==> config.mk <==
export PLATFORM = asap7
export DESIGN_NAME = dc2_4_buf
export DESIGN_NICKNAME = d
export VERILOG_FILES = /design/src/rtl/dc2_4_buf.sv
export SDC_FILE = /design/constraint.sdc
export NUM_CORES = 1
export LEC_CHECK = 0
export ABC_AREA = 1
export BUFFER_PORTS_ARGS = -buffer_cell BUFx2_ASAP7_75t_R
export CORE_ASPECT_RATIO = 1.75
export CORE_MARGIN = 1.5
export CORE_UTILIZATION = 45
export CORNER = BC
export CTS_BUF_LIST = BUFx4_ASAP7_75t_R
export DETAILED_ROUTE_END_ITERATION = 8
export GPL_ROUTABILITY_DRIVEN = 0
export GPL_TIMING_DRIVEN = 0
export PLACE_DENSITY = 0.66
export SLEW_MARGIN = 20
export SYNTH_ARGS = -nofsm -noshare
export SYNTH_HDL_FRONTEND = slang
export SYNTH_SLANG_ARGS = --single-unit
==> constraint.sdc <==
# times in ps, capacitances in fF
create_clock -name clk -period 200 [get_ports clk]
set_input_delay 30 -clock clk [delete_from_list [all_inputs] [get_ports clk]]
set_output_delay 30 -clock clk [all_outputs]
set_load 0.5 [all_outputs]
==> src/rtl/dc2_4_buf.sv <==
// -----------------------------------------------------------------------------
// dc2_4_buf -- buffered 2-to-4 decoder
//
// Receives 2-bit line codes from an encoder-side producer over a valid/ready
// handshake, queues them in a DEPTH-entry FIFO and presents the head entry as a
// one-hot 4-bit word on a downstream valid/ready handshake. The queue lets the
// producer run ahead of a stalling consumer without losing events.
//
// Parameters
//   DEPTH  FIFO entries (power of two, >= 2)
//
// Ports
//   clk    in   1              system clock, rising edge
//   rst    in   1              synchronous active-high reset
//   i      in   2              input code, selects output line 0..3
//   iv     in   1              input valid
//   irdy   out  1              input ready (FIFO not full)
//   o      out  4              one-hot decode of the head code, 0 when empty
//   ov     out  1              output valid (FIFO not empty)
//   ordy   in   1              downstream ready
//   cnt    out  $clog2(DEPTH)+1  current occupancy, 0..DEPTH
// -----------------------------------------------------------------------------
module dc2_4_buf #(
    parameter int DEPTH = 4
) (
    input  logic                       clk,
    input  logic                       rst,
    input  logic [1:0]                 i,
    input  logic                       iv,
    output logic                       irdy,
    output logic [3:0]                 o,
    output logic                       ov,
    input  logic                       ordy,
    output logic [$clog2(DEPTH):0]     cnt
);

    localparam int AW = $clog2(DEPTH);
    localparam int CW = AW + 1;

    // Code storage; contents are deliberately left unreset.
    logic [1:0]    mem [DEPTH];

    logic [AW-1:0] wr_ptr_reg;
    logic [AW-1:0] rd_ptr_reg;
    logic [CW-1:0] cnt_reg;
    logic [CW-1:0] cnt_next;

    logic          push;
    logic          pop;
    logic [1:0]    head;

    // Handshake flags come only from registered occupancy, so there is no
    // combinational path from iv/ordy to irdy/ov (no bypass, no fall-through).
    assign irdy = (cnt_reg != CW'(DEPTH));
    assign ov   = (cnt_reg != '0);
    assign cnt  = cnt_reg;

    assign push = iv && irdy;
    assign pop  = ov && ordy;

    always_comb begin
        cnt_next = cnt_reg;
        if (push && !pop) begin
            cnt_next = cnt_reg + CW'(1);
        end else if (pop && !push) begin
            cnt_next = cnt_reg - CW'(1);
        end
    end

    // Pointers wrap naturally at AW bits; full vs. empty is told apart by cnt.
    always_ff @(posedge clk) begin
        if (rst) begin
            wr_ptr_reg <= '0;
            rd_ptr_reg <= '0;
            cnt_reg    <= '0;
        end else begin
            if (push) begin
                wr_ptr_reg <= wr_ptr_reg + AW'(1);
            end
            if (pop) begin
                rd_ptr_reg <= rd_ptr_reg + AW'(1);
            end
            cnt_reg <= cnt_next;
        end
    end

    // A push sampled together with reset is dropped, so the write is gated too.
    always_ff @(posedge clk) begin
        if (push && !rst) begin
            mem[wr_ptr_reg] <= i;
        end
    end

    // The head must be visible in the cycle right after it is written, so the
    // read is asynchronous off the registered read pointer.
    assign head = mem[rd_ptr_reg];

    genvar gi;
    generate
        for (gi = 0; gi < 4; gi++) begin : g_dec
            assign o[gi] = ov && (head == 2'(gi));
        end
    endgenerate

endmodule
==> metrics.cfg, run 1 <==
[drt]
wl_m4_um = 10
drcViolationCount = 0
wl_m2_um = 62
vias = 841
routedWlPerCell_um = 1.16
drt-total-wl_um = 202
drt-initial-drc-count = 2
routed-wl-m3_um = 117
drt.antenna.violating_nets = 0
via_per_inst = 4.83
drtPass1Iterations = 2

[power]
leakage_uw = 0.00944
vdd_drop_max_mv = 7.50
power_density_mw_per_mm2 = 34400

[die]
row_count = 26
die-height_um = 10.2
io_pins = 15
die_x_um = 7.10
dieArea_um2 = 72.2
core_um2 = 28.4
initial_core_util_pct = 46.5

[cts]
worstSkewPairLatency_ps = 38
cts-root-buf = BUFx4
clock_path_buffers = 2
postCtsHoldBufs = 0
cts.sinks = 17
htreeDepth = 1
tritoncts = built
numCtsBuffers = 3
clk_pin_slew_ps = 15

[status]
violations = setup timing
status = complete, but fails checks

[critical_path]
path_buf_inv = 2
required_ps = 170
slowest_delay_ps = 49
crit-reg2reg-launch = cnt[0]
r2r_end = mem[2][0]
crit_family = compound AO/OA/AOI/OAI gates
arrival_ps = 173
r2r_slack_ps = 22
cp_max_fo = 4
critPathCaptureType = output pin
crit_chain = INVx2, AO21x1, OAI22x1, AO21x1, NOR2x1, BUFx3
crit_type = flop to output pin
cp_common_cell = AO21x1
r2r_cells = 6
critPathLaunchType = flop
cp_slowest_cell = DFFHQNx2

[min_path]
hold_end = cnt[1]
holdCritStartpoint = rst
hold_depth = 2
hp-class = input pin to flop

[layout]
insertedDiodeCount = 0
fill_cells = 177
synthToLayoutAreaGrowth_pct = 23.3
fin_nets = 129
multiInputGateArea_um2 = 7.52
final_common_cell = DFFHQNx1
layout-drive-gt1-share_pct = 32.8
layout.cells.non_filler = 174
seq_area_um2 = 4.99
mostFrequentLayoutCells = DFFHQNx1 (15), NAND2x1 (14), OAI21x1 (13), NOR2x1 (13)

[synth]
synth_area_um2 = 13.2
syn-instance-count = 104
synth.distinct_cells = 21
syn_nets = 110
yosysSeqAreaShare_pct = 37.5
avgSynthCellArea_um2 = 0.127
ys_ff_latch = 17
yosys_warnings = 1

[grt]
grt-ovfl-total = 0
grt_pass1_vias = 879
grt_max_degree = 10
grtUsageTotal_pct = 3.92
grt_pass1_wl_um = 359

[timing]
period_share_pct = 101
hold_viol = 0
finalSetupTns_ps = -5.49
rsz0062_at_grt = true
clock_skew_ps = 1.78
worst_pin_slew_ps = 63.6
period_minus_slack_ps = 203
setup_ws_ps = -2.75
relSlewSlack_pct = 80.1
final_max_slew_viol_count = 0
setup_viol = 2
fmax_mhz = 4930

[run]
drv_cap = 0

[place]
post-place-cells = 169
post-dp-hpwl_um = 178
numPortBuffers = 13

## logic make-up after synthesis
kind of cell,count (synthesis),share of synthesized area (%)
buffers and inverters,14,5.62
xor gates and xnor gates,1,1.21
DFF,17,37.5
and+or+nand+nor,46,33.8
AOI/OAI and AO/OA,26,21.8
## report_power, final
part	internal, uW	total [uW]	switching (uW)
Combinational	110	233	123
Clock	47.8	87.7	39.9
Sequential	203	240	37.7
Total	361	561	200
## worst max-delay path by stage
stage,start,to,slack [ps],cells past startpoint
after floorplan,cnt[1],cnt[2],30,7
after global placement,cnt[1],cnt[2],20,7
after detailed placement,cnt[1],cnt[2],19,7
after CTS,flop,o[0],-4,6
after global routing,flop,o[2],-8,6
final,flop,o[2],-3,6
## through the flow
stage               total power (uW)  utilization [%]  hold WS [ps]  cell area, um^2  setup slack [ps]
floorplan                        423                -          33.1             13.2              29.7
global placement                 467             55.2          34.2             15.7              20.3
detailed placement               471             55.2          34.6             15.7              19.0
CTS                              564             57.2          3.21             16.3             -4.37
global route                     583             57.3          5.90             16.3             -8.17
finish                           561             57.3          6.22             16.3             -2.75
## area by class of cell
cell class | instances | share of cell area [%]
Clock buffer | 4 | 2.50
Sequential cell | 17 | 30.6
Inverter | 12 | 3.49
Tap cell | 52 | 9.30
Timing Repair Buffer | 14 | 6.71
Buffer | 2 | 1.25
Multi-Input combinational cell | 73 | 46.2
## layer usage
| layer | part of all wire, % | GRT usage (%) |
|---|---|---|
| M7 | 0 | 0 |
| M6 | 0 | 0 |
| M5 | 5.9 | 2.05 |
| M4 | 5.0 | 1.63 |
| M3 | 58 | 9.31 |
| M2 | 31 | 5.85 |
## synth_stat cells
library cell	instances	area, um^2
BUFx5	1	0.117
XOR2x2	1	0.160
NOR2x2	3	0.437
AND2x2	5	0.437
DFFHQNx1	17	4.96
OAI21x1	13	1.52
OR2x2	2	0.175
BUFx3	1	0.0875
INVx2	1	0.0583
AND3x1	5	0.437
INVx1	11	0.481
NOR3x1	1	0.160
AOI21x1	3	0.350
OA22x2	1	0.146
AO21x1	6	0.525
OAI22x1	1	0.146
NAND2x2	1	0.146
NAND2x1	14	1.22
NOR2x1	13	1.14
NAND3x1	2	0.321
OA21x2	2	0.204
## timing repair
action	CTS	global route
setup endpoints to repair	4	4
setup buffers	1	0
pin swaps	1	0
gates resized for setup	5	3
Note: power is estimated with default switching activity, not from simulation.
==> inputs of run 2 (changes only) <==
--- a/config.mk
+++ b/config.mk
@@ -5,10 +5,8 @@
 export SDC_FILE = /design/constraint.sdc
 export NUM_CORES = 1
 export LEC_CHECK = 0
-export ABC_AREA = 1
 export BUFFER_PORTS_ARGS = -buffer_cell BUFx2_ASAP7_75t_R
 export CORE_ASPECT_RATIO = 1.75
-export CORE_MARGIN = 1.5
 export CORE_UTILIZATION = 45
 export CORNER = BC
 export CTS_BUF_LIST = BUFx4_ASAP7_75t_R
==> run 2 against run 1 <==
The run still ends with setup timing unresolved. Register-to-register slack better by 24 ps. Setup slack worse by 3.8 ps. Via count is 7.8% higher. Sequential power is 22% lower. Die area is 21% lower. Sequential cell count stayed put. Clock power is 0.5% lower. Core utilization is 0.66 points higher. Critical path depth stayed put. Total power is 32% lower. Synthesized cell count is 6.7% higher. Critical path type unchanged. Largest cell class unchanged. Largest power group unchanged. Highest routed layer unchanged.
==> metrics.cfg, run 2 <==
[status]
status = complete, but fails checks
violations = setup timing

[drt]
vias = 907
wl_m2_um = 73
drtPass1Iterations = 2
highest_layer = M5
wl_m4_um = 14
routed-wl-m3_um = 117
drcViolationCount = 0
drt.antenna.violating_nets = 0
routedWlPerCell_um = 1.19
drt-total-wl_um = 214
drt-initial-drc-count = 5
via_per_inst = 5.04

[grt]
grt_pass1_wl_um = 365
grt-ovfl-total = 0
grt_max_degree = 11
grtUsageTotal_pct = 5.06
grt_pass1_vias = 962

[cts]
htreeDepth = 1
numCtsBuffers = 3
cts-root-buf = BUFx4
clock_path_buffers = 2
postCtsSetupRepairBufs = 0
tritoncts = built
worstSkewPairLatency_ps = 38
clk_pin_slew_ps = 14
cts.sinks = 17
postCtsHoldBufs = 0

[layout]
synthToLayoutAreaGrowth_pct = 23.4
insertedDiodeCount = 0
mostFrequentLayoutCells = INVx1 (18), DFFHQNx1 (17), BUFx2 (10), AO21x1 (9), AND3x1 (9)
layout-drive-gt1-share_pct = 34.4
final_common_cell = INVx1
layout.cells.non_filler = 180
fin_nets = 135

[power]
power.share.clock_pct = 23.0
vdd_drop_max_mv = 5.66
power_density_mw_per_mm2 = 22700
leakage_uw = 0.0104
p_sw_uw = 104
p_comb_share_pct = 27.7
power_switching_share_pct = 27.3
seqPwrFrac_pct = 49.3
p_int_uw = 276

[critical_path]
cp_max_fo = 8
r2r_end = mem[2][0]
critPathCaptureType = output pin
required_ps = 170
crit_type = flop to output pin
crit-reg2reg-launch = cnt[0]
critPathLaunchType = flop
arrival_ps = 177
r2r_slack_ps = 47
r2r_cells = 6

[die]
dieArea_um2 = 56.9
core_um2 = 28.8
row_count = 26
io_pins = 15
die-height_um = 9.26
die_x_um = 6.15
initial_core_util_pct = 47.0

[synth]
yosysMostFrequentCell = INVx1
syn-instance-count = 111
yosysSeqAreaShare_pct = 36.6
yosys_warnings = 1
synth_area_leaders = DFFHQNx1 (37%), AND3x1 (5.8%), AO21x1 (5.8%)
synth_top_area_cell = DFFHQNx1
syn_nets = 117
synth_area_um2 = 13.5
synth.distinct_cells = 27
ys_ff_latch = 17
synth_top_area_share_pct = 36.6
synth-async-reset-ratio_pct = 0
avgSynthCellArea_um2 = 0.122
synthTopCellsByCount = INVx1 (18), DFFHQNx1 (17), AND3x1 (9), AO21x1 (9)
synth_ff_type = DFFHQNx1

[timing]
setup_ws_ps = -6.51
setup_viol = 4
final_max_slew_viol_count = 0
worst_pin_slew_ps = 45.1
period_share_pct = 103
relSlewSlack_pct = 85.9
finalSetupTns_ps = -18.4
period_minus_slack_ps = 207
clock_skew_ps = 1.82
hold_viol = 0
fmax_mhz = 4840
rsz0062_at_grt = true

[min_path]
hp-class = input pin to flop
holdCritStartpoint = rst
hold_end = cnt[0]
hold_depth = 2

[place]
post-dp-hpwl_um = 181
numPortBuffers = 13
post-place-cells = 176
dp_slack_ps = 29.5

[run]
drv_cap = 0

[run 2: changes by cell type in the layout (fill, tap and decap cells not counted), sizes merged, moves of 3 or more]
cell / before / now
AO21: 6 / 9
NOR2: 16 / 5
NAND2: 15 / 5
BUF: 20 / 24
AND3: 5 / 10
AND4: 0 / 3
INV: 12 / 18
OA211: 0 / 5
OAI21: 13 / 5
OR3: 0 / 6
[run 2: cell type report]
class	instances	area [um^2]
clock buffer	4	0.408
tap	52	1.52
multi-input combinational	69	7.14
sequential	17	4.96
inverter	18	0.787
timing repair buffer	13	1.01
buffer	7	0.889
fill	179	12.1
[run 2: worst max-delay path by stage]
stage | end | slack, ps | depth (start not counted)
2_1_floorplan | o[3] | 47 | 5
3_5_place_dp | o[3] | 30 | 6
5_1_grt | o[3] | -12 | 6
3_3_place_gp | o[3] | 30 | 6
4_1_cts | o[3] | -8 | 6
6_report | o[3] | -7 | 6
[run 2: stage by stage]
step	total power [uW]	util [%]	hold slack (ps)	cell area (um^2)
2_1_floorplan	278	-	33.6	13.5
5_1_grt	390	58.0	3.11	16.7
4_1_cts	381	57.8	2.94	16.7
3_3_place_gp	294	55.6	43.1	16.0
3_5_place_dp	295	55.6	43.7	16.0
6_report	380	58.0	3.22	16.7
[run 2: what timing repair did]
item / CTS / global route
setup endpoints to repair: 4 / 4
pin swaps: 1 / 2
resized for setup: 7 / 1
[run 2: cells by family after synthesis]
group                     count (synthesis)  share of synthesized area (%)
DFF                                      17                           36.6
xor gates and xnor gates                  3                           3.66
and+or+nand+nor                          39                           27.2
buffers and inverters                    25                           11.4
AOI/OAI and AO/OA                        27                           21.1
[run 2: critical path, stage by stage, from the launching register on]
cell,delay (ps)
DFFHQNx1,40
BUFx6f,17
NAND2x1,6
OA211x2,27
AO21x1,20
AND2x2,16
BUFx3,11
[run 2: power groups by stage]
stage                     registers, uW  clock network, uW  logic [uW]
after floorplan                     190                  0        88.4
after global placement              191                  0         102
after detailed placement            192                  0         103
after CTS                           188               87.6         106
after global routing                188               91.5         110
final                               187               87.3         105
[run 2: routing by layer]
layer	up-vias	global-route usage (%)
M1	403	-
M2	474	8.17
M3	22	11.4
M4	8	2.03
M5	0	2.63
M6	0	0
M7	-	0
==> inputs of run 3 (changes only) <==
--- a/config.mk
+++ b/config.mk
@@ -5,15 +5,15 @@
 export SDC_FILE = /design/constraint.sdc
 export NUM_CORES = 1
 export LEC_CHECK = 0
-export BUFFER_PORTS_ARGS = -buffer_cell BUFx2_ASAP7_75t_R
 export CORE_ASPECT_RATIO = 1.75
 export CORE_UTILIZATION = 45
 export CORNER = BC
 export CTS_BUF_LIST = BUFx4_ASAP7_75t_R
 export DETAILED_ROUTE_END_ITERATION = 8
+export DONT_BUFFER_PORTS = 1
 export GPL_ROUTABILITY_DRIVEN = 0
 export GPL_TIMING_DRIVEN = 0
-export PLACE_DENSITY = 0.66
+export PLACE_DENSITY = 0.61
 export SLEW_MARGIN = 20
 export SYNTH_ARGS = -nofsm -noshare
 export SYNTH_HDL_FRONTEND = slang
==> run 3 against run 2 <==
The run now ends clean. Non-clock buffer count decreased by 11. Highest routed layer unchanged. Critical endpoint unchanged. Final cell count decreased by 6.1%. Hold slack got worse by 1.4 ps.
==> metrics.cfg, run 3 (synthesized netlist as in run 2, its figures left out) <==
[grt]
grt_util_m4_pct = 2.19
grt-ovfl-total = 0
grt_max_degree = 11
grt_use_m2_pct = 8.37
grtUsageTotal_pct = 5.02
grt_use_m3_pct = 11.0
grt_pass1_vias = 931
grt.busiest_layer = M3
grt_pass1_wl_um = 360

[critical_path]
crit_family = compound AO/OA/AOI/OAI gates
path_depth = 5
crit_type = flop to output pin
r2r_cells = 6
critPathLaunchType = flop
cp_max_fo = 8
slowest_delay_ps = 39
path_buf_inv = 1
cp_slowest_cell = DFFHQNx1
critPathCaptureType = output pin
required_ps = 170
arrival_ps = 164
crit_chain = BUFx6f, NAND2x1, OA211x2, AO21x1, AND2x2

[cts]
cts.sinks = 17
numCtsBuffers = 3
htreeDepth = 1
tritoncts = built
clk_pin_slew_ps = 14
postCtsSetupRepairBufs = 0
worstSkewPairLatency_ps = 38
clock_path_buffers = 2
cts-root-buf = BUFx4

[min_path]
hp-class = input pin to flop
hold_depth = 2

[timing]
final_max_slew_viol_count = 0
hold_slack_ps = 1.84
relSlewSlack_pct = 85.3
period_share_pct = 97.1
worst_pin_slew_ps = 47.2
rsz0062_at_grt = false
hold_viol = 0
period_minus_slack_ps = 194
clock_skew_ps = 1.94
fmax_mhz = 5150
finalSetupTns_ps = 0
setup_viol = 0

[power]
power_density_mw_per_mm2 = 23500
leakage_uw = 0.00948
vdd_drop_max_mv = 4.82

[die]
dieArea_um2 = 56.9
core_um2 = 28.8
io_pins = 15
row_count = 26
initial_core_util_pct = 47.0
die_x_um = 6.15
die-height_um = 9.26

[layout]
insertedDiodeCount = 0
layout-drive-gt1-share_pct = 28.2
fin_nets = 124
final_common_cell = INVx1
synthToLayoutAreaGrowth_pct = 16.6
mostFrequentLayoutCells = INVx1 (18), DFFHQNx1 (17), AO21x1 (9), AND3x1 (9)

[drt]
drtPass1Iterations = 4
via_per_inst = 5.19
vias = 877
drt-initial-drc-count = 11
routedWlPerCell_um = 1.28
drcViolationCount = 0
drt-total-wl_um = 216
drt.antenna.violating_nets = 0

[run]
drv_cap = 0

[place]
numPortBuffers = 0
post-dp-hpwl_um = 174

[status]
status = finished clean

[run 3: timing repair]
| item | 4_1_cts | 5_1_grt |
|---|---|---|
| endpoints found under the setup margin | 1 | 2 |
| hold buffers | 2 | 0 |
| gates resized for setup | 1 | 2 |
| endpoints found under the hold margin | 2 | 0 |
[run 3: area by class of cell]
| class | count | area (um^2) |
|---|---|---|
| inverters | 18 | 0.787 |
| plain buffers | 7 | 0.831 |
| clock buffers | 4 | 0.408 |
| fillers | 180 | 13.0 |
| multi-input cells | 69 | 7.14 |
| well taps | 52 | 1.52 |
| repair buffers | 2 | 0.146 |
| flip-flops and latches | 17 | 4.96 |
[run 3: worst register-to-register path: stages (launching register included)]
cell and delay [ps]:
DFFHQNx1 39, BUFx6f 19, NAND2x2 14, OA21x2 19
BUFx6f 14, AND4x1 26, OA21x2 17
[run 3: layer usage]
| layer | vias up | routed length (um) |
|---|---|---|
| M1 | 381 | - |
| M2 | 454 | 71 |
| M3 | 32 | 117 |
| M4 | 10 | 18 |
| M5 | 0 | 9 |
| M6 | 0 | 0 |
| M7 | - | 0 |
[run 3: final timing paths]
kind                   from         to  slack, ps
setup / recovery       flop       o[3]          6
hold / removal         i[1]  mem[0][1]          2
hold reg to reg   mem[0][1]  mem[0][1]         46
setup reg to reg     cnt[0]  mem[2][1]         46
[run 3: where the power goes]
group | internal, uW | total [uW] | switching (uW)
logic | 51.9 | 96.6 | 44.7
clock network | 47.7 | 87.7 | 39.9
registers | 171 | 187 | 16.1
[run 3: stage by stage]
stage / util, % / power [uW] / instances / area [um^2] / worst slack, ps
final: 54.8 / 371 / 169 / 15.8 / 5.80
after global routing: 54.8 / 382 / 169 / 15.8 / 1.19
after CTS: 54.3 / 372 / 169 / 15.6 / 3.15
after detailed placement: 52.3 / 286 / 163 / 15.1 / 41.7
after global placement: 52.3 / 285 / 163 / 15.1 / 42.8
after floorplan: - / 278 / 111 / 13.5 / 46.8
